This design was run with a modified .lib file in place of the original IHP SG13G2 PDK's. Gate delays, capacitances and power were changed (see the excerpt below), so these are not the results of the original IHP SG13G2. The PDK's .lef, .gds and wire RC files are unchanged.

==> src/rtl/matriz_pkg.sv <==
// Shared matrix coprocessor definitions: operand geometry, RAM layout
// and the fetch sequencer state encoding.
package matriz_pkg;

    localparam int N      = 5;
    localparam int DATA_W = 9;
    localparam int ADDR_W = 8;
    localparam int BASE_A = 0;
    localparam int BASE_B = 25;
    localparam int IDX_W  = 5;
    localparam int RC_W   = 3;

    typedef enum logic [2:0] {
        IDLE,
        RD_A,
        RD_B,
        WAIT_B,
        OUT,
        DONE
    } fetch_state_e;

endpackage

==> src/rtl/matrix_fetch_if.sv <==
// RAM read port plus element-pair output handshake of the fetch stage.
interface matrix_fetch_if #(
    parameter int DATA_W = 9,
    parameter int ADDR_W = 8
);

    logic              mem_rd;
    logic [ADDR_W-1:0] mem_addr;
    logic [DATA_W-1:0] mem_rdata;
    logic              out_valid;
    logic              out_ready;
    logic              out_last;
    logic [DATA_W-1:0] out_a;
    logic [DATA_W-1:0] out_b;
    logic [2:0]        out_row;
    logic [2:0]        out_col;

    modport master (
        output mem_rd, mem_addr,
        input  mem_rdata,
        output out_valid, out_last,
        output out_a, out_b, out_row, out_col,
        input  out_ready
    );

    modport slave (
        input  mem_rd, mem_addr,
        output mem_rdata,
        input  out_valid, out_last,
        input  out_a, out_b, out_row, out_col,
        output out_ready
    );

endinterface

==> src/rtl/matrix_fetch.sv <==
// Reads A[i] and B[i] back from the data RAM and presents them pairwise
// to the element-wise arithmetic unit over a valid/ready handshake.
module matrix_fetch #(
    parameter int DATA_W = 9,
    parameter int ADDR_W = 8,
    parameter int N      = 5,
    parameter int BASE_A = 0,
    parameter int BASE_B = 25
) (
    input  logic clk,
    input  logic rst_n,
    input  logic start,
    output logic busy,
    output logic done,
    matrix_fetch_if.master bus
);

    import matriz_pkg::*;

    fetch_state_e state_q, state_d;
    logic [4:0]        i_q, i_d;
    logic [2:0]        row_q, row_d;
    logic [2:0]        col_q, col_d;
    logic [DATA_W-1:0] a_q, a_d;
    logic [DATA_W-1:0] out_a_q, out_a_d;
    logic [DATA_W-1:0] out_b_q, out_b_d;
    logic [2:0]        out_row_q, out_row_d;
    logic [2:0]        out_col_q, out_col_d;
    logic              mem_rd;
    logic [ADDR_W-1:0] mem_addr;
    logic              is_last;

    assign is_last = (i_q == 5'(N*N-1));

    always_ff @(posedge clk or negedge rst_n) begin
        if (!rst_n) begin
            state_q   <= IDLE;
            i_q       <= '0;
            row_q     <= '0;
            col_q     <= '0;
            a_q       <= '0;
            out_a_q   <= '0;
            out_b_q   <= '0;
            out_row_q <= '0;
            out_col_q <= '0;
        end else begin
            state_q   <= state_d;
            i_q       <= i_d;
            row_q     <= row_d;
            col_q     <= col_d;
            a_q       <= a_d;
            out_a_q   <= out_a_d;
            out_b_q   <= out_b_d;
            out_row_q <= out_row_d;
            out_col_q <= out_col_d;
        end
    end

    always_comb begin
        state_d   = state_q;
        i_d       = i_q;
        row_d     = row_q;
        col_d     = col_q;
        a_d       = a_q;
        out_a_d   = out_a_q;
        out_b_d   = out_b_q;
        out_row_d = out_row_q;
        out_col_d = out_col_q;
        mem_rd    = 1'b0;
        mem_addr  = '0;
        unique case (state_q)
            IDLE: begin
                if (start) begin
                    state_d = RD_A;
                    i_d     = '0;
                    row_d   = '0;
                    col_d   = '0;
                end
            end
            RD_A: begin
                mem_rd   = 1'b1;
                mem_addr = ADDR_W'(BASE_A) + ADDR_W'(i_q);
                state_d  = RD_B;
            end
            RD_B: begin
                mem_rd   = 1'b1;
                mem_addr = ADDR_W'(BASE_B) + ADDR_W'(i_q);
                a_d      = bus.mem_rdata;
                state_d  = WAIT_B;
            end
            // Output registers only move here, so they hold under backpressure.
            WAIT_B: begin
                out_a_d   = a_q;
                out_b_d   = bus.mem_rdata;
                out_row_d = row_q;
                out_col_d = col_q;
                state_d   = OUT;
            end
            OUT: begin
                if (bus.out_ready) begin
                    if (is_last) begin
                        state_d = DONE;
                    end else begin
                        i_d     = i_q + 5'd1;
                        state_d = RD_A;
                        if (col_q == 3'(N-1)) begin
                            col_d = '0;
                            row_d = row_q + 3'd1;
                        end else begin
                            col_d = col_q + 3'd1;
                        end
                    end
                end
            end
            DONE: state_d = IDLE;
            default: state_d = IDLE;
        endcase
    end

    assign busy          = (state_q == RD_A) || (state_q == RD_B) ||
                           (state_q == WAIT_B) || (state_q == OUT);
    assign done          = (state_q == DONE);
    assign bus.mem_rd    = mem_rd;
    assign bus.mem_addr  = mem_addr;
    assign bus.out_valid = (state_q == OUT);
    assign bus.out_last  = (state_q == OUT) && is_last;
    assign bus.out_a     = out_a_q;
    assign bus.out_b     = out_b_q;
    assign bus.out_row   = out_row_q;
    assign bus.out_col   = out_col_q;

endmodule

==> src/flat_wrapper.sv <==
// flat-port wrapper written by rule: the top's interface ports become plain ports
module matrix_fetch_flat import matriz_pkg::*;
#(
    parameter int DATA_W = 9,
    parameter int ADDR_W = 8,
    parameter int N      = 5,
    parameter int BASE_A = 0,
    parameter int BASE_B = 25
)
  (clk, rst_n, start, busy, done, bus_mem_rd, bus_mem_addr, bus_mem_rdata, bus_out_valid, bus_out_last, bus_out_a, bus_out_b, bus_out_row, bus_out_col, bus_out_ready);
  matrix_fetch_if #(.DATA_W(DATA_W), .ADDR_W(ADDR_W)) bus_i ();
  input  logic clk;
  input  logic rst_n;
  input  logic start;
  output logic busy;
  output logic done;
  output wire logic [$bits(bus_i.mem_rd)-1:0] bus_mem_rd;
  output wire logic [$bits(bus_i.mem_addr)-1:0] bus_mem_addr;
  input wire logic [$bits(bus_i.mem_rdata)-1:0] bus_mem_rdata;
  output wire logic [$bits(bus_i.out_valid)-1:0] bus_out_valid;
  output wire logic [$bits(bus_i.out_last)-1:0] bus_out_last;
  output wire logic [$bits(bus_i.out_a)-1:0] bus_out_a;
  output wire logic [$bits(bus_i.out_b)-1:0] bus_out_b;
  output wire logic [$bits(bus_i.out_row)-1:0] bus_out_row;
  output wire logic [$bits(bus_i.out_col)-1:0] bus_out_col;
  input wire logic [$bits(bus_i.out_ready)-1:0] bus_out_ready;
  assign bus_mem_rd = bus_i.mem_rd;
  assign bus_mem_addr = bus_i.mem_addr;
  assign bus_i.mem_rdata = bus_mem_rdata;
  assign bus_out_valid = bus_i.out_valid;
  assign bus_out_last = bus_i.out_last;
  assign bus_out_a = bus_i.out_a;
  assign bus_out_b = bus_i.out_b;
  assign bus_out_row = bus_i.out_row;
  assign bus_out_col = bus_i.out_col;
  assign bus_i.out_ready = bus_out_ready;
  matrix_fetch #(.DATA_W(DATA_W), .ADDR_W(ADDR_W), .N(N), .BASE_A(BASE_A), .BASE_B(BASE_B)) u_core (.clk(clk), .rst_n(rst_n), .start(start), .busy(busy), .done(done), .bus(bus_i));
endmodule
==> config.mk <==
export PLATFORM = ihp-sg13g2
export DESIGN_NAME = matrix_fetch_flat
export DESIGN_NICKNAME = d
export VERILOG_FILES = /design/src/rtl/matriz_pkg.sv /design/src/rtl/matrix_fetch_if.sv /design/src/rtl/matrix_fetch.sv /design/src/flat_wrapper.sv
export SDC_FILE = /design/constraint.sdc
export NUM_CORES = 1
export LEC_CHECK = 0
export BUFFER_PORTS_ARGS = -buffer_cell sg13g2_buf_2
export CORE_AREA = 24 24 106 150
export CTS_CLUSTER_SIZE = 6
export DETAILED_ROUTE_END_ITERATION = 8
export DIE_AREA = 0 0 130 174
export LIB_FILES = /design/modified/sg13g2_stdcell_typ_1p20V_25C.lib
export SYNTH_ARGS = -nofsm -noshare
export SYNTH_HDL_FRONTEND = slang
export SYNTH_SLANG_ARGS = --single-unit
==> constraint.sdc <==
create_clock -name clk -period 2.4 [get_ports clk]
set_clock_uncertainty 0.2 [all_clocks]
set_input_delay 0.24 -clock clk [delete_from_list [all_inputs] [get_ports clk]]
set_output_delay 0.24 -clock clk [all_outputs]
set_load 0.02 [all_outputs]
==> ihp-sg13g2_excerpts/config.mk <==
# From ihp-sg13g2/config.mk (excerpt)
# A value set with ?= is a default, which the design's own settings replace.
export DONT_USE_CELLS += \
sg13g2_lgcp_1 \
sg13g2_sighold \
sg13g2_slgcp_1 \
sg13g2_dfrbp_2
export CORE_MARGIN ?= 17.5
export PLACE_DENSITY ?= 0.65
export MIN_ROUTING_LAYER    ?= Metal2
export MAX_ROUTING_LAYER    ?= Metal5
==> ihp-sg13g2_excerpts/tech.lef <==
# From ihp-sg13g2/lef/sg13g2_tech.lef (excerpt)
LAYER Metal1
  TYPE ROUTING ;
  DIRECTION HORIZONTAL ;
  PITCH 0.42 ;
  WIDTH 0.16 ;
END Metal1
LAYER Metal2
  TYPE ROUTING ;
  DIRECTION VERTICAL ;
  PITCH 0.48 ;
  WIDTH 0.20 ;
END Metal2
LAYER Metal3
  TYPE ROUTING ;
  DIRECTION HORIZONTAL ;
  PITCH 0.42 ;
  WIDTH 0.20 ;
END Metal3
LAYER Metal4
  TYPE ROUTING ;
  DIRECTION VERTICAL ;
  PITCH 0.48 ;
  WIDTH 0.20 ;
END Metal4
LAYER Metal5
  TYPE ROUTING ;
  DIRECTION HORIZONTAL ;
  PITCH 0.42 ;
  WIDTH 0.20 ;
END Metal5
# From ihp-sg13g2/lef/sg13g2_stdcell.lef (excerpt)
SITE CoreSite
  CLASS CORE ;
  SIZE 0.48 BY 3.78 ;
END CoreSite
==> ihp-sg13g2_excerpts/setRC.tcl <==
# From ihp-sg13g2/setRC.tcl (excerpt)
# Resistance in kohm and capacitance in pF, per um of wire. Final timing uses extracted values instead.
set_layer_rc -layer Metal2 -resistance 2.53519E-03 -capacitance 1.69121E-04
set_layer_rc -layer Metal3 -resistance 1.54329E-03 -capacitance 1.82832E-04
set_layer_rc -layer Metal4 -resistance 6.31424E-04 -capacitance 1.66454E-04
set_layer_rc -layer Metal5 -resistance 6.84051E-04 -capacitance 8.57431E-05
set_wire_rc -signal -resistance 2.07259E-03 -capacitance 1.73072E-04
set_wire_rc -clock -resistance 2.48603E-03 -capacitance 1.44812E-04
==> ihp-sg13g2_excerpts/modified/cells.lib <==
/* Modified .lib (not the original IHP SG13G2 values) */
/* An excerpt, not the whole library; the values are the modified ones that the flow read. It holds,
   for a selection of cell families, the type with the most total area after synthesis (run 1). Some
   cells of the worst setup path after layout (run 1) are included. Delay tables are given for some
   arcs of that path, cut to the rows and columns near its slews and loads. Further tables are
   examples, with their first few index points only. Everything else is left out. */
/* /design/modified/sg13g2_stdcell_typ_1p20V_25C.lib (modified) */
library (sg13g2_stdcell_typ_1p20V_25C) {
  delay_model : table_lookup;
  capacitive_load_unit (1,pf);
  leakage_power_unit : "1pW";
  time_unit : "1ns";
  voltage_unit : "1V";
  nom_voltage : 1.2;
  power_lut_template (POWER_7x7ds1) {
    variable_1 : input_transition_time;
    variable_2 : total_output_net_capacitance;
  }
  lu_table_template (TIMING_DELAY_7x7ds1) {
    variable_1 : input_net_transition;
    variable_2 : total_output_net_capacitance;
  }
  power_lut_template (passive_POWER_7x1ds1) {
    variable_1 : input_transition_time;
  }
  cell (sg13g2_a21oi_1) {
    area : 9.072;
    cell_leakage_power : 214.072;
    pin (Y) {
      direction : "output";
      function : "!((A1*A2)+B1)";
      max_capacitance : 0.3;
      timing () {
        related_pin : "A1";
        timing_sense : negative_unate;
        timing_type : combinational;
        cell_rise (TIMING_DELAY_7x7ds1) {
          index_1 ("0.0186, 0.0966");
          index_2 ("0.001, 0.0234");
          values ( \
            "0.0394046, 0.150111", \
            "0.0610242, 0.177376" \
          );
        }
      }
    }
    pin (A1) {
      direction : "input";
      capacitance : 0.00235086;
    }
    pin (A2) {
      direction : "input";
      capacitance : 0.0023786;
    }
    pin (B1) {
      direction : "input";
      capacitance : 0.00224507;
    }
  }
  cell (sg13g2_and2_1) {
    area : 9.072;
    cell_leakage_power : 334.392;
    pin (X) {
      direction : "output";
      function : "(A*B)";
      max_capacitance : 0.3;
      timing () {
        related_pin : "A";
        timing_sense : positive_unate;
        timing_type : combinational;
        cell_rise (TIMING_DELAY_7x7ds1) {
          index_1 ("0.0186, 0.0966");
          index_2 ("0.001, 0.0234");
          values ( \
            "0.0570158, 0.116171", \
            "0.084699, 0.144691" \
          );
        }
      }
    }
    pin (A) {
      direction : "input";
      capacitance : 0.00236458;
    }
    pin (B) {
      direction : "input";
      capacitance : 0.00235859;
    }
  }
  cell (sg13g2_buf_1) {
    area : 7.2576;
    cell_leakage_power : 237.182;
    pin (X) {
      direction : "output";
      function : "A";
      max_capacitance : 0.3;
      timing () {
        related_pin : "A";
        timing_sense : positive_unate;
        timing_type : combinational;
        cell_rise (TIMING_DELAY_7x7ds1) {
          index_1 ("0.0186, 0.0966");
          index_2 ("0.0234, 0.039");
          values ( \
            "0.069189, 0.0953346", \
            "0.0895368, 0.115725" \
          );
        }
      }
    }
    pin (A) {
      direction : "input";
      capacitance : 0.00215022;
    }
  }
  cell (sg13g2_dfrbpq_1) {
    area : 48.9888;
    cell_leakage_power : 668.776;
    pin (Q) {
      direction : "output";
      function : "IQ";
      max_capacitance : 0.3;
      timing () {
        related_pin : "CLK";
        timing_sense : non_unate;
        timing_type : rising_edge;
        cell_rise (TIMING_DELAY_7x7ds1) {
          index_1 ("0.0186, 0.0966");
          index_2 ("0.001, 0.0234");
          values ( \
            "0.135991, 0.192754", \
            "0.168678, 0.225941" \
          );
        }
      }
    }
    pin (CLK) {
      direction : "input";
      capacitance : 0.00232653;
      internal_power () {
        rise_power (passive_POWER_7x1ds1) {
          index_1 ("0.0186, 0.0966");
          values ( \
            "0.013698, 0.013219" \
          );
        }
      }
    }
    pin (D) {
      direction : "input";
      capacitance : 0.00119248;
    }
    pin (RESET_B) {
      direction : "input";
      capacitance : 0.00427279;
    }
    ff (IQ,IQN) {
      clear : "RESET_B'";
      clocked_on : "CLK";
      next_state : "D";
    }
  }
  cell (sg13g2_inv_1) {
    area : 5.4432;
    cell_leakage_power : 119.706;
    pin (Y) {
      direction : "output";
      function : "!(A)";
      max_capacitance : 0.3;
    }
    pin (A) {
      direction : "input";
      capacitance : 0.00220794;
    }
  }
  cell (sg13g2_inv_4) {
    area : 10.8864;
    pin (Y) {
      direction : "output";
      function : "!(A)";
      max_capacitance : 1.2;
      timing () {
        related_pin : "A";
        timing_sense : negative_unate;
        timing_type : combinational;
        cell_rise (TIMING_DELAY_7x7ds1) {
          index_1 ("0.0966, 0.174");
          index_2 ("0.001, 0.0936, 0.156");
          values ( \
            "0.0260954, 0.106532, 0.144404", \
            "0.0318956, 0.134686, 0.17711" \
          );
        }
      }
    }
    pin (A) {
      direction : "input";
      capacitance : 0.00864025;
    }
  }
  cell (sg13g2_mux2_1) {
    area : 18.144;
    cell_leakage_power : 490.215;
    pin (X) {
      direction : "output";
      function : "(!S*A0)+(S*A1)";
      max_capacitance : 0.3;
      timing () {
        related_pin : "A0";
        timing_sense : positive_unate;
        timing_type : combinational;
        cell_rise (TIMING_DELAY_7x7ds1) {
          index_1 ("0.0186, 0.0966");
          index_2 ("0.001, 0.0234, 0.039");
          values ( \
            "0.0513233, 0.0972002, 0.126037", \
            "0.0743939, 0.120487, 0.149386" \
          );
        }
      }
      internal_power () {
        related_pin : "S";
        rise_power (POWER_7x7ds1) {
          index_1 ("0.0186, 0.0966");
          index_2 ("0.001, 0.0234");
          values ( \
            "0.00916754, 0.00955194", \
            "0.00907528, 0.0094402" \
          );
        }
      }
    }
    pin (A0) {
      direction : "input";
      capacitance : 0.00289177;
    }
    pin (A1) {
      direction : "input";
      capacitance : 0.00299999;
    }
    pin (S) {
      direction : "input";
      capacitance : 0.00525232;
    }
  }
  cell (sg13g2_nand2_1) {
    area : 7.2576;
    cell_leakage_power : 129.993;
    pin (Y) {
      direction : "output";
      function : "!(A*B)";
      max_capacitance : 0.3;
    }
    pin (A) {
      direction : "input";
      capacitance : 0.00279935;
    }
    pin (B) {
      direction : "input";
      capacitance : 0.00288878;
    }
  }
  cell (sg13g2_nand2b_2) {
    area : 14.5152;
    pin (Y) {
      direction : "output";
      function : "!(!A_N*B)";
      max_capacitance : 0.6;
      timing () {
        related_pin : "B";
        timing_sense : negative_unate;
        timing_type : combinational;
        cell_fall (TIMING_DELAY_7x7ds1) {
          index_1 ("0.0186, 0.0966");
          index_2 ("0.001, 0.0468");
          values ( \
            "0.0244719, 0.114895", \
            "0.0432081, 0.151635" \
          );
        }
      }
    }
    pin (A_N) {
      direction : "input";
      capacitance : 0.00213369;
    }
    pin (B) {
      direction : "input";
      capacitance : 0.00544719;
    }
  }
  cell (sg13g2_nor2_1) {
    area : 7.2576;
    cell_leakage_power : 109.459;
    pin (Y) {
      direction : "output";
      function : "!(A+B)";
      max_capacitance : 0.3;
    }
    pin (A) {
      direction : "input";
      capacitance : 0.00240214;
    }
    pin (B) {
      direction : "input";
      capacitance : 0.00230606;
    }
  }
  cell (sg13g2_nor2b_2) {
    area : 12.7008;
    pin (Y) {
      direction : "output";
      function : "!(A+!B_N)";
      max_capacitance : 0.6;
      timing () {
        related_pin : "B_N";
        timing_sense : positive_unate;
        timing_type : combinational;
        cell_rise (TIMING_DELAY_7x7ds1) {
          index_1 ("0.0186, 0.0966");
          index_2 ("0.001, 0.0468");
          values ( \
            "0.0463488, 0.126249", \
            "0.0687846, 0.148755" \
          );
        }
      }
    }
    pin (A) {
      direction : "input";
      capacitance : 0.0044806;
    }
    pin (B_N) {
      direction : "input";
      capacitance : 0.00211757;
    }
  }
  cell (sg13g2_o21ai_1) {
    area : 9.072;
    cell_leakage_power : 164.632;
    pin (Y) {
      direction : "output";
      function : "!((A1+A2)*B1)";
      max_capacitance : 0.3;
      timing () {
        related_pin : "A1";
        timing_sense : negative_unate;
        timing_type : combinational;
        cell_rise (TIMING_DELAY_7x7ds1) {
          index_1 ("0.0186, 0.0966");
          index_2 ("0.001, 0.0234");
          values ( \
            "0.0581521, 0.194555", \
            "0.082953, 0.222748" \
          );
        }
      }
      internal_power () {
        related_pin : "B1";
        rise_power (POWER_7x7ds1) {
          index_1 ("0.0186, 0.0966, 0.174");
          index_2 ("0.001, 0.0234");
          values ( \
            "0.00203685, 0.00265452", \
            "0.00185239, 0.00237064", \
            "0.00203072, 0.00219666" \
          );
        }
      }
    }
    pin (A1) {
      direction : "input";
      capacitance : 0.00310183;
    }
    pin (A2) {
      direction : "input";
      capacitance : 0.00307335;
    }
    pin (B1) {
      direction : "input";
      capacitance : 0.00295286;
    }
  }
  cell (sg13g2_or4_1) {
    area : 14.5152;
    cell_leakage_power : 261.87;
    pin (X) {
      direction : "output";
      function : "(A+B+C+D)";
      max_capacitance : 0.3;
      timing () {
        related_pin : "A";
        timing_sense : positive_unate;
        timing_type : combinational;
        cell_rise (TIMING_DELAY_7x7ds1) {
          index_1 ("0.0186, 0.0966");
          index_2 ("0.001, 0.0234, 0.039");
          values ( \
            "0.0641725, 0.130331, 0.172307", \
            "0.105098, 0.171112, 0.213102" \
          );
        }
      }
    }
    pin (A) {
      direction : "input";
      capacitance : 0.00238082;
    }
    pin (B) {
      direction : "input";
      capacitance : 0.00229738;
    }
    pin (C) {
      direction : "input";
      capacitance : 0.00226724;
    }
    pin (D) {
      direction : "input";
      capacitance : 0.00219171;
    }
  }
  cell (sg13g2_tielo) {
    area : 7.2576;
    cell_leakage_power : 101.812;
    pin (L_LO) {
      direction : "output";
      function : "0";
    }
  }
  cell (sg13g2_xnor2_1) {
    area : 14.5152;
    cell_leakage_power : 294.098;
    pin (Y) {
      direction : "output";
      function : "!(A^B)";
      max_capacitance : 0.3;
      timing () {
        related_pin : "A";
        timing_sense : non_unate;
        timing_type : combinational;
        cell_rise (TIMING_DELAY_7x7ds1) {
          index_1 ("0.0186, 0.0966");
          index_2 ("0.001, 0.0234, 0.039");
          values ( \
            "0.0538521, 0.184551, 0.273584", \
            "0.0811184, 0.216397, 0.30579" \
          );
        }
      }
    }
    pin (A) {
      direction : "input";
      capacitance : 0.00545314;
    }
    pin (B) {
      direction : "input";
      capacitance : 0.00493566;
    }
  }
}
Results with the modified .lib:
* Word level (Yosys, flattened, before mapping)
Index checks and enable logic that the tools add are counted.
** Storage, ports and cells
- Register bits :: 47
- Bits of input ports :: 13
- Output and inout port bits :: 37
- Word-level logic and storage cells :: 53
** Operators by class
- Add/sub/neg operators :: 4
- Equal/unequal tests :: 11
- Muxes and demuxes :: 19
- Reduce and logical (&&, ||, !) cells :: 10
** Operators by type and width (number)
- $mux 3 :: 10
- $pmux 8 s2 :: 1
- $mux 5 :: 3
- $pmux 3 s5 :: 1
- $pmux 3 s2 :: 2
- $pmux 5 s2 :: 1
- $eq 3x3->1 const B :: 3
- $add 3x1->3 const B :: 2
- $add 5x5->6 const A :: 1
- $eq 3x2->1 const B :: 2
- $add 5x1->5 const B :: 1
- $eq 5x5->1 const B :: 1
- $reduce_and 5->1 :: 1
- $ne 2x1->1 const B :: 2
- $ne 2x2->1 const B :: 2
- $reduce_and 4->1 :: 1
- $eq 3x1->1 const B :: 1
- $logic_not 3->1 :: 1
- $logic_or 1x1->1 :: 3
- $reduce_and 2->1 :: 1
- $reduce_bool 2->1 :: 1
- $reduce_or 2->1 :: 1
- $logic_and 1x1->1 :: 1
- $mux 1 :: 1

* Logic depth before layout (Yosys ltp)
Gate-level depths: netlist (run 1).
- Word-level depth :: 5
- Mapped depth :: 7
- Mapped depth without buffers :: 6

* Least setup slack after synthesis (run 1)
No wires, ideal clock.
- Path type :: reg-to-output
- From :: register u_core.state_q[1]
- To :: output port bus_mem_addr[5]
- Arrival :: 613 ps
- Required time :: 1960 ps
- Slack :: 1347 ps
- Stages on the path, launching flop included :: 6
- Path buffers :: 1
- Cells stage by stage :: dfrbpq_1 -> nand2b_1 -> nor2_1 -> buf_1 -> o21ai_1 -> inv_1
** Between the ends
- Cells in the longest elaborated chain, start to end :: 2
- Elaborated cells on any way between the ends :: 3
- Those cells by class :: 2 x eq/ne; 1 x mux
** RTL lines
- start, declared :: RTL line matrix_fetch.sv:20 : fetch_state_e state_q, state_d;
- start signal, assigned :: RTL line matrix_fetch.sv:47 : state_q <= state_d;
- $eq 3x2->1 or $eq 3x1->1 (tied branches) :: RTL line matrix_fetch.sv:71 : unique case (state_q)
- $pmux 8 s2 * :: RTL line matrix_fetch.sv:71
- end, declared :: RTL line flat_wrapper.sv:18 : output wire logic [$bits(bus_i.mem_addr)-1:0] bus_mem_addr;
Every way passes the cells marked *; elsewhere a longest branch is shown, timed or not.

* Worst setup path after layout (run 1)
- From :: register u_core.state_q[2]
- To :: output port bus_out_last
** Between the ends
- Cells in the longest elaborated chain, start to end :: 2
** RTL lines
- $eq 3x3->1 :: RTL line matrix_fetch.sv:126 : assign bus.out_last = (state_q == OUT) && is_last;
- $logic_and 1x1->1 :: RTL line matrix_fetch.sv:126
- end, declared :: RTL line flat_wrapper.sv:21 : output wire logic [$bits(bus_i.out_last)-1:0] bus_out_last;
No other way between the ends.

* The excerpt's cells in the synthesized netlist (run 1)
** Cells by type
- dfrbpq_1 :: number 47, area of all instances 2302.5 um^2
- mux2_1 :: number 32, area of all instances 580.6 um^2
- o21ai_1 :: number 16, area of all instances 145.2 um^2
- a21oi_1 :: number 12, area of all instances 108.9 um^2
- nand2_1 :: number 15, area of all instances 108.9 um^2
- nor2_1 :: number 15, area of all instances 108.9 um^2
- buf_1 :: number 8, area of all instances 58.1 um^2
- inv_1 :: number 7, area of all instances 38.1 um^2
- and2_1 :: number 4, area of all instances 36.3 um^2
- nand2b_2 :: number 1, area of all instances 14.5 um^2
- or4_1 :: number 1, area of all instances 14.5 um^2
- xnor2_1 :: number 1, area of all instances 14.5 um^2
- nor2b_2 :: number 1, area of all instances 12.7 um^2
- inv_4 :: number 1, area of all instances 10.9 um^2
- tielo :: number 1, area of all instances 7.3 um^2
- types not in the excerpt (14) :: number 35, area of all instances 373.7 um^2
- all cells :: number 197, area of all instances 3935.4 um^2

* Slew, load and delay along the final worst setup path (run 1)
Loads are pin plus wire capacitance. Wire resistance can move a delay away from a plain table lookup.
** Start of the path
- Path type :: reg-to-output
- Launch clock arrival :: 0.1255 ns
** Arcs
- dfrbpq_1 :: arc CLK -> Q, edges rise -> rise, input wire delay 0.0000 ns, slew at the input 0.0263 ns, load 0.0217 pF, cell delay 0.1915 ns
- buf_1 :: arc A -> X, edges rise -> rise, input wire delay 0.0002 ns, slew at the input 0.0827 ns, load 0.0238 pF, cell delay 0.0864 ns
- nor2b_2 :: arc B_N -> Y, edges rise -> rise, input wire delay 0.0004 ns, slew at the input 0.0620 ns, load 0.0158 pF, cell delay 0.0845 ns
- nand2b_2 :: arc B -> Y, edges rise -> fall, input wire delay 0.0003 ns, slew at the input 0.0512 ns, load 0.0367 pF, cell delay 0.1082 ns
- inv_4 :: arc A -> Y, edges fall -> rise, input wire delay 0.0003 ns, slew at the input 0.1089 ns, load 0.0229 pF, cell delay 0.0468 ns
- buf_1 :: arc A -> X, edges rise -> rise, input wire delay 0.0003 ns, slew at the input 0.0372 ns, load 0.0329 pF, cell delay 0.0898 ns
- and2_1 :: arc A -> X, edges rise -> rise, input wire delay 0.0002 ns, slew at the input 0.0839 ns, load 0.0057 pF, cell delay 0.0928 ns
- buf_2 :: arc A -> X, edges rise -> rise, input wire delay 0.0001 ns, slew at the input 0.0334 ns, load 0.0225 pF, cell delay 0.0575 ns
** At the end point
- Arrival :: 0.8850 ns
- Required time :: 1.9600 ns
- Slack :: 1.0750 ns

Results with the modified .lib:
==> key figures, run 1 <==
Status
  • Status: complete, no violations

Floorplanning
  • Initial Util: about 40%
  • Core area: between 9000 and 10,000 µm²
  • Io pins: 50
  • Tap cells: 0
  • Die W: about 130 µm
  • Die H: ~170 µm
  • Site row count: 32
  • Die Area: approximately 23,000 µm²

Power and ir drop
  • Leakage: between 600 and 700 nW
  • Switching power: about 0.74 mW
  • Clock power frac: about 8.4%
  • Sw Ratio: 23.3%
  • Internal power: between 2 and 2.5 mW
  • VDD IR-drop max: about 4600 µV
  • PwrDens: approximately 700 nW/µm²
  • Flop pwr share: 63.2%
  • Total power: around 3.2 mW
  • Comb pwr share: about 28%

Clock network
  • CTS Root Buffer Type: buf_4
  • TritonCTS clock tree: built
  • Max H-tree Level: 3
  • CTS max path bufs: 2
  • Num CTS Buffers: 9
  • # clock sinks: 47
  • Worst-path clk slew: about 0.030 ns
  • CTS Hold Bufs: 0
  • Worst-Skew Late Latency: about 0.13 ns
  • Post-CTS setup buffer count: 0
  • PostCTS Resize Cnt: 0

Logic synthesis
  • Post-synthesis xor/xnor area fraction: less than 1%
  • Compound-Gate Fraction of Synth Area: 8.02%
  • Synth top area share: approximately 59%
  • Cell count after synthesis: approximately 200
  • Syn avg cell area: between 15 and 20 µm²
  • Mux cell area share after synthesis: roughly 15%
  • Leading post-synthesis cells by cell area: dfrbpq_1, mux2_1, o21ai_1
  • Seq/Total Area, Yosys: 58.5%
  • Combinational family with the most area after synthesis: multiplexers
  • Yosys cell types: 29
  • Cell area after synthesis: between 3000 and 4000 µm²
  • Synth Warn #: 1
  • Synth Register Bits: 47
  • Simple-gate share of the synthesized area: between 10 and 15%
  • Post-synth top area cell: dfrbpq_1

Layout
  • Syn-to-layout area delta: 15.0%
  • Ant. Diodes: 0
  • Layout Cells excl Fill: 260
  • Most frequent cells in the layout: buf_2, dfrbpq_1, mux2_1
  • Layout cell share with drive strength beyond 1: between 20% and 30%
  • Fill count: ~600
  • Most common cell after layout, fill and taps aside: buf_2
  • Util after Layout: a little under half
  • Nets: roughly 270
  • Final non-filler cell area: about 4500 µm²

Hold path
  • Worst Hold Class: reg2reg

Drt
  • Routed vias/inst: about 6
  • Via count: about 1,500
  • Number of detailed-route iterations in the first pass: 4
  • Drt total wl: about 7 mm
  • Drt wl/cell: between 20 and 30 µm
  • Post-route DRC: 0
  • Remaining antenna violation count: 0
  • DRT iter0 DRCs: around 120

Timing
  • Max Clk Rate: 755 MHz
  • Slew headroom: between 80% and 90%
  • Pins over their fanout limit: 0
  • Crit share post-route: 55.2%
  • Final hold violation count: 0
  • RSZ-0062 raised after global routing: no
  • Setup TNS: 0 ns
  • Final setup viols: 0
  • Final Hold Slack: 0.0442 ns
  • Max-slew violation count: 0
  • Final worst path period need: around 1.3 ns
  • Worst setup margin: 1.07 ns
  • Worst Tran Pin Value: 0.260 ns

Setup path
  • Worst Path Max Fanout: 8
  • Top delay family on crit path: buffers and inverters
  • WP data arrival: around 0.9 ns
  • CP Capture Point: bus_out_last
  • Crit end category: output pin
  • Largest stage delay, worst path: around 0.19 ns
  • Reg2reg end: u_core.bus.out_b[2]
  • Worst Path Buf+Inv: 4
  • R2R setup slack: ~1.2 ns
  • Worst reg2reg path depth: 5
  • Crit path max-delay cell type: dfrbpq_1
  • Worst path cell trace: buf_1 > nor2b_2 > nand2b_2 > inv_4 > buf_1 > and2_1 > buf_2
  • Crit path required time: between 1.5 and 2 ns
  • Setup crit start kind: flop
  • Setup crit start: u_core.state_q[2]
  • WS Path Type: reg2out
  • Reg-to-Reg Start: u_core.state_q[2]
  • Levels on crit path: 7
  • CP most frequent cell: buf_1

Placement
  • Inst Count DP: 250
  • Post-DP HPWL: 5.64 mm
  • Post-DP Area: about 4400 µm²
  • Routability cong.: 0.497
  • Pre-CTS setup slack: around 1.2 ns
  • Number of buffers added on ports: 47

Flow run
  • Max-Cap Viols: 0

Global route
  • Initial antenna violation count: 0
  • First-pass GRT wire length: about 11 mm
  • Largest net degree at the start of global routing: 9
  • GRT Resource Usage Total: 4.44%
  • Vias in the first global route: 1,653
  • Grt total ovfl: 0
-- kinds of logic (layout without fill, tap and decap cells) --
kind of cell,after synthesis,after routing
and+or+nand+nor,64,64
xor gates and xnor gates,1,1
DFF,47,47
muxes,32,32
other,1,2
buffers and inverters,19,81
AOI/OAI and AO/OA,33,33
-- layout make-up --
class                   count  area, µm²  share of cell area [%]
inverters                   9       56.2                    1.24
repair buffers             62        535                    11.8
clock buffers              10        140                    3.09
tie cells                   2       14.5                   0.321
flip-flops and latches     47       2300                    50.9
multi-input cells         130       1480                    32.7
-- power groups by stage --
stage	Combinational (mW)	Sequential, mW	Clock (mW)
2_1_floorplan	0.537	2.09	0
3_3_place_gp	0.909	2.01	0
3_5_place_dp	0.917	2.02	0
4_1_cts	0.921	2.01	0.282
5_1_grt	0.996	2.03	0.309
6_report	0.898	2.00	0.267
-- synth_stat cells (all sizes together) --
cell type / n
dfrbpq: 47
mux2: 32
nand2: 16
o21ai: 16
nor2: 15
a21oi: 12
buf: 10
inv: 9
nand3: 8
nand2b: 6
nand4: 6
nor2b: 5
and2: 4
a21o: 2
a22oi: 2
nor4: 2
a221oi: 1
nor3: 1
or4: 1
tielo: 1
xnor2: 1
-- metal layers --
layer / vias to the layer above / global-route usage (%) / wire [µm]
Metal5: - / 0 / 0
Metal4: 0 / 0 / 79
Metal3: 8 / 6.71 / 3050
Metal2: 689 / 11.6 / 3900
Metal1: 847 / - / -
-- worst min-delay path by stage --
stage                                     start                     to  slack, ns  cells after the start
after floorplan                   u_core.a_q[3]    u_core.bus.out_a[3]       0.04                      1
after global placement    u_core.bus.out_row[1]  u_core.bus.out_row[1]       0.03                      2
after detailed placement          u_core.a_q[8]    u_core.bus.out_a[8]       0.04                      1
after CTS                      bus_mem_rdata[6]          u_core.a_q[6]       0.04                      2
after global routing           bus_mem_rdata[6]    u_core.bus.out_b[6]       0.03                      2
final                             u_core.a_q[1]    u_core.bus.out_a[1]       0.04                      1
-- flip-flops by register name (all words and copies together) (netlist names) --
register and count:
u_core.a_q 9, u_core.bus.out_a 9, u_core.bus.out_b 9, u_core.bus.out_col 3, u_core.bus.out_row 3, u_core.col_q 3, u_core.i_q 5, u_core.row_q 3
u_core.state_q 3
(Power assumes the default switching activity.)
==> inputs of run 2 (changes only) <==
--- a/config.mk
+++ b/config.mk
@@ -5,11 +5,12 @@
 export SDC_FILE = /design/constraint.sdc
 export NUM_CORES = 1
 export LEC_CHECK = 0
+export ABC_AREA = 1
 export BUFFER_PORTS_ARGS = -buffer_cell sg13g2_buf_2
-export CORE_AREA = 24 24 106 150
+export CORE_AREA = 24 24 107 151
 export CTS_CLUSTER_SIZE = 6
 export DETAILED_ROUTE_END_ITERATION = 8
-export DIE_AREA = 0 0 130 174
+export DIE_AREA = 0 0 131 175
 export LIB_FILES = /design/modified/sg13g2_stdcell_typ_1p20V_25C.lib
 export SYNTH_ARGS = -nofsm -noshare
 export SYNTH_HDL_FRONTEND = slang
==> constraint.sdc (replaced) <==
create_clock -name clk -period 1.1 [get_ports clk]
set_clock_uncertainty 0.2 [all_clocks]
set_input_delay 0.11 -clock clk [delete_from_list [all_inputs] [get_ports clk]]
set_output_delay 0.11 -clock clk [all_outputs]
set_load 0.02 [all_outputs]
Results with the modified .lib:
==> key figures, run 2 <==
Drt
  • Post-route DRC: 0
  • Drt total wl: between 7 and 8 mm
  • Drt wl/cell: ~22 µm
  • WL Metal2: between 4 and 5 mm
  • Metal3 Wirelength: between 3 and 4 mm
  • Via count: ~1,800
  • Number of detailed-route iterations in the first pass: 4
  • Routed vias/inst: around 5.4
  • Remaining antenna violation count: 0
  • DRT iter0 DRCs: 74
  • Metal4 wire length: roughly 80 µm

Setup path
  • Worst Path Max Fanout: 5
  • Crit path required time: roughly 0.79 ns
  • WP data arrival: 0.71 ns
  • Crit end category: output pin
  • WS Path Type: reg2out
  • Setup crit start kind: flop

Logic synthesis
  • Cell count after synthesis: around 250
  • Synth Warn #: 1
  • Synth Flop Type: dfrbpq_1
  • Count leader, synth: nor2_1
  • Yosys cell types: 21
  • Cell area after synthesis: about 4000 µm²
  • Syn avg cell area: between 15 and 20 µm²
  • Synth Register Bits: 47
  • Seq/Total Area, Yosys: 57.7%
  • Synth top area share: ~58%
  • Most frequent cells after synthesis: nor2_1, dfrbpq_1, inv_1
  • Leading post-synthesis cells by cell area: dfrbpq_1, nor2_1, a21oi_1
  • Post-synth top area cell: dfrbpq_1

Power and ir drop
  • Leakage: ~590 nW
  • PwrDens: around 1500 nW/µm²
  • VDD IR-drop max: a little over 8000 µV

Timing
  • Final worst path period need: around 1.0 ns
  • RSZ-0062 raised after global routing: no
  • Worst Tran Pin Value: ~0.12 ns
  • Setup TNS: 0 ns
  • Final setup viols: 0
  • Slew headroom: about 95%
  • Max Clk Rate: 983 MHz
  • Max-slew violation count: 0
  • Final hold violation count: 0
  • Crit share post-route: a little over 90%
  • Pins over their fanout limit: 0

Global route
  • First-pass GRT wire length: approximately 12 mm
  • Vias in the first global route: between 1,500 and 2,000
  • Grt total ovfl: 0
  • GRT Resource Usage Total: 4.69%
  • Largest net degree at the start of global routing: 9
  • Initial antenna violation count: 0

Layout
  • Most frequent cells in the layout: nor2_1, buf_2, dfrbpq_1
  • Most common cell after layout, fill and taps aside: nor2_1
  • Final non-filler cell area: 4840 µm²
  • Fill count: 608
  • Layout cell share with drive strength beyond 1: roughly 20%
  • Syn-to-layout area delta: 21.3%
  • Ant. Diodes: 0
  • Nets: about 350

Placement
  • Post-DP Area: between 4000 and 5000 µm²
  • Routability cong.: between 0.5 and 0.6
  • Post-DP HPWL: approximately 6.0 mm
  • Number of buffers added on ports: 47

Clock network
  • Worst-Skew Late Latency: approximately 0.12 ns
  • CTS Root Buffer Type: buf_4
  • Num CTS Buffers: 9
  • Worst-path clk slew: 0.02 ns
  • # clock sinks: between 40 and 50
  • Max H-tree Level: 3
  • CTS max path bufs: 2
  • TritonCTS clock tree: built

Floorplanning
  • Tap cells: 0
  • Die H: about 180 µm
  • Io pins: 50
  • Initial Util: about two fifths
  • Core area: around 10000 µm²
  • Die W: about 130 µm
  • Die Area: between 20,000 and 25,000 µm²
  • Site row count: 32

Status
  • Status: complete, no violations

Hold path
  • Worst Hold Class: in2reg

Flow run
  • Max-Cap Viols: 0
run 2: changes by cell type after synthesis, moves of 4 or more:
cell / previous run / this run
nand4_1: 6 / 0
nor4_1: 1 / 5
nand2b_1: 5 / 1
inv_1: 7 / 37
and2_1: 4 / 0
a21oi_1: 12 / 29
o21ai_1: 16 / 2
nand2_1: 15 / 9
nor2_2: 0 / 4
nor3_1: 1 / 13
mux2_1: 32 / 9
nand3_1: 8 / 2
nor2_1: 15 / 79
run 2: through the flow:
step	setup WS, ns	hold WS, ns	power (mW)	instances	util [%]
after detailed placement	0.152	0.0244	6.52	316	45.2
after global routing	0.00519	0.0270	7.52	337	48.5
after floorplan	0.246	-0.00656	5.72	255	-
after global placement	0.191	0.0225	6.47	316	45.2
after CTS	0.0364	0.00106	7.15	337	48.4
final	0.0824	0.00700	7.07	337	48.5
run 2: timing repair:
action                     4_1_cts  5_1_grt
setup buffers                    0        0
resized for setup                0        2
hold endpoints to repair        25        0
hold buffers                    11        0
setup endpoints to repair        0        3
run 2: worst max-delay path: stages (launching register included):
cell and delay (ns):
dfrbpq_1 0.17, inv_1 0.05, nand2_1 0.09, nor2_2 0.07, inv_1 0.06, nor2_1 0.04, a21oi_1 0.03, inv_1 0.03
buf_2 0.06
run 2: cell families (layout without fill, tap and decap cells):
logic type / after synthesis / count (layout) / synth area share (%)
buffers and inverters: 47 / 129 / 7.23
muxes: 9 / 9 / 4.09
other: 1 / 2 / 0.182
DFF: 47 / 47 / 57.7
AOI/OAI and AO/OA: 32 / 32 / 7.32
and+or+nand+nor: 118 / 118 / 23.5
run 2: power by group:
part / switching (mW) / internal [mW]
registers: 0.271 / 4.17
clock network: 0.322 / 0.268
logic: 1.19 / 0.840
total: 1.78 / 5.28
run 2: final cells by class:
type / instances / area (µm²) / share of cell area, %
Clock buffer: 10 / 140 / 2.88
Tie cell: 2 / 14.5 / 0.300
Sequential cell: 47 / 2300 / 47.5
Timing Repair Buffer: 81 / 773 / 16.0
Inverter: 38 / 212 / 4.38
Multi-Input combinational cell: 159 / 1400 / 28.9
run 2: per-layer routing:
layer / global-route usage [%] / part of all wire (%)
Metal5: 0 / 0
Metal4: 0 / 1.1
Metal3: 6.67 / 41
Metal2: 12.8 / 58
run 2: worst paths after layout:
| path | startpoint | to | slack, ns | depth (start not counted) |
|---|---|---|---|---|
| setup reg to reg | u_core.state_q[2] | u_core.a_q[3] | 0.18 | 7 |
| hold reg to reg | u_core.bus.out_b[7] | u_core.bus.out_b[7] | 0.03 | 2 |
| setup / recovery | u_core.state_q[2] | bus_mem_addr[3] | 0.08 | 8 |
| hold / removal | start | u_core.state_q[2] | 0.007 | 7 |
| max in group asynchronous | rst_n | u_core.bus.out_a[5] | 0.28 | 4 |
| min in group asynchronous | rst_n | u_core.row_q[2] | 0.16 | 2 |
==> inputs of run 3 (changes only) <==
==> constraint.sdc (replaced) <==
create_clock -name clk -period 1.15 [get_ports clk]
set_clock_uncertainty 0.2 [all_clocks]
set_input_delay 0.115 -clock clk [delete_from_list [all_inputs] [get_ports clk]]
set_output_delay 0.115 -clock clk [all_outputs]
set_load 0.02 [all_outputs]
Results with the modified .lib:
==> key figures, run 3 (synthesized netlist as in run 2, its figures left out) <==
Status
  • Status: complete, no violations

Placement
  • Routability cong.: slightly above 0.5
  • Post-DP HPWL: 5.86 mm
  • Inst Count DP: between 300 and 400
  • Number of buffers added on ports: 47

Layout
  • Ant. Diodes: 0
  • Nets: between 300 and 400
  • Util after Layout: between 40% and 50%
  • Syn-to-layout area delta: 20.9%
  • Fill count: between 500 and 600
  • Layout Cells excl Fill: about 340
  • Layout cell share with drive strength beyond 1: about a fifth
  • Most common cell after layout, fill and taps aside: nor2_1
  • Most frequent cells in the layout: nor2_1, buf_2, dfrbpq_1

Setup path
  • Setup crit start kind: flop
  • Reg2reg end: u_core.a_q[8]
  • WS Path Type: reg2out
  • Worst Path Buf+Inv: 4
  • Worst path cell trace: inv_1 > nand2_1 > nor2_2 > inv_1 > nor2_1 > a21oi_1 > inv_1 > buf_2
  • Largest stage delay, worst path: between 0.15 and 0.2 ns
  • Worst Path Max Fanout: 5
  • Worst reg2reg path depth: 7
  • Crit end category: output pin
  • WP data arrival: 0.71 ns
  • CP most frequent cell: inv_1
  • Crit path required time: slightly above 0.8 ns
  • Crit path max-delay cell type: dfrbpq_1
  • Top delay family on crit path: buffers and inverters
  • R2R setup slack: 0.21 ns
  • Setup crit start: u_core.state_q[2]
  • Reg-to-Reg Start: u_core.state_q[2]

Floorplanning
  • Initial Util: around two fifths
  • Die W: roughly 130 µm
  • Core area: ~10000 µm²
  • Tap cells: 0
  • Io pins: 50
  • Die Area: around 23,000 µm²
  • Site row count: 32
  • Die H: between 150 and 200 µm

Global route
  • Initial antenna violation count: 0
  • Vias in the first global route: 1,829
  • GRT Resource Usage Total: between 4 and 5%
  • Largest net degree at the start of global routing: 9
  • First-pass GRT wire length: between 10 and 15 mm
  • Grt total ovfl: 0

Clock network
  • CTS Root Buffer Type: buf_4
  • Num CTS Buffers: 9
  • TritonCTS clock tree: built
  • # clock sinks: 47
  • Max H-tree Level: 3
  • Worst-Skew Late Latency: roughly 0.13 ns
  • Post-CTS setup buffer count: 0
  • CTS max path bufs: 2
  • Worst-path clk slew: 0.02 ns

Timing
  • Slew headroom: a little over nine tenths
  • Final Hold Slack: 0.0170 ns
  • Setup TNS: 0 ns
  • Final setup viols: 0
  • RSZ-0062 raised after global routing: no
  • Max Clk Rate: 977 MHz
  • Pins over their fanout limit: 0
  • Worst Tran Pin Value: ~0.13 ns
  • Crit share post-route: 89.0%
  • Max-slew violation count: 0
  • Final worst path period need: 1.02 ns
  • Final hold violation count: 0

Power and ir drop
  • PwrDens: approximately 1400 nW/µm²
  • Leakage: about 600 nW
  • Flop pwr share: between 60% and 70%
  • Sw Ratio: approximately a quarter
  • Total power: around 6.8 mW
  • VDD IR-drop max: 7120 µV
  • Comb pwr share: between 20% and 30%
  • Clock power frac: 8.4%
  • Switching power: approximately 1.7 mW
  • Internal power: ~5 mW

Drt
  • Drt total wl: around 7.4 mm
  • Drt wl/cell: approximately 22 µm
  • Remaining antenna violation count: 0
  • Number of detailed-route iterations in the first pass: 4
  • Via count: roughly 1,800
  • Routed vias/inst: between 5 and 6
  • DRT iter0 DRCs: 93
  • Post-route DRC: 0

Hold path
  • Hold Path End: u_core.state_q[2]
  • Hold Path Depth: 7
  • Worst Hold Class: in2reg
  • Hold wc startpoint: start

Flow run
  • Max-Cap Viols: 0
[run 3: cell count changes in the layout (fill, tap and decap cells not counted)]
cell / delta
buf_2: +1
nand2_2: -1
buf_1: -3
nand2_1: +1
[run 3: cell type report]
cell class | count | area, µm² | area share, %
Clock buffer | 10 | 140 | 2.89
Inverter | 38 | 212 | 4.40
Multi-Input combinational cell | 159 | 1400 | 28.9
Sequential cell | 47 | 2300 | 47.7
Tie cell | 2 | 14.5 | 0.301
Timing Repair Buffer | 79 | 760 | 15.8
[run 3: power by group through the flow]
stage               clock network (mW)  registers, mW  logic (mW)
floorplan                            0           4.43        1.05
global placement                     0           4.25        1.93
detailed placement                   0           4.27        1.96
CTS                              0.596           4.25        1.99
global route                     0.653           4.30        2.22
finish                           0.571           4.25        1.94
[run 3: timing repair]
action,CTS,global route
setup endpoints to repair,0,3
gates resized for setup,0,1
hold endpoints to repair,24,0
hold buffers,11,0
[run 3: worst max-delay path by stage]
stage | endpoint | depth (start not counted) | slack [ns]
6_report | bus_mem_addr[3] | 8 | 0.13
5_1_grt | bus_mem_addr[4] | 8 | 0.02
4_1_cts | bus_mem_addr[3] | 8 | 0.08
3_5_place_dp | u_core.a_q[2] | 7 | 0.19
3_3_place_gp | u_core.a_q[2] | 7 | 0.22
2_1_floorplan | bus_mem_addr[0] | 6 | 0.29
[run 3: metrics by stage]
| stage | setup WS, ns | cell area, µm² |
|---|---|---|
| 2_1_floorplan | 0.291 | 4000 |
| 3_3_place_gp | 0.216 | 4500 |
| 3_5_place_dp | 0.191 | 4500 |
| 4_1_cts | 0.0752 | 4820 |
| 5_1_grt | 0.0169 | 4830 |
| 6_report | 0.126 | 4830 |
[run 3: worst min-delay path, cell delays in order]
cell     delay [ns]
buf_2          0.04
nor2_1         0.04
nor2_2         0.02
nor2b_1        0.03
nor2_1         0.02
nor2_1         0.03
inv_1          0.02
[run 3: routing by layer]
| layer | GRT usage, % | wire, µm | vias up |
|---|---|---|---|
| Metal4 | 0 | 27 | 0 |
| Metal5 | 0 | 0 | - |
| Metal1 | - | - | 1001 |
| Metal3 | 6.31 | 2860 | 12 |
| Metal2 | 13.0 | 4520 | 756 |
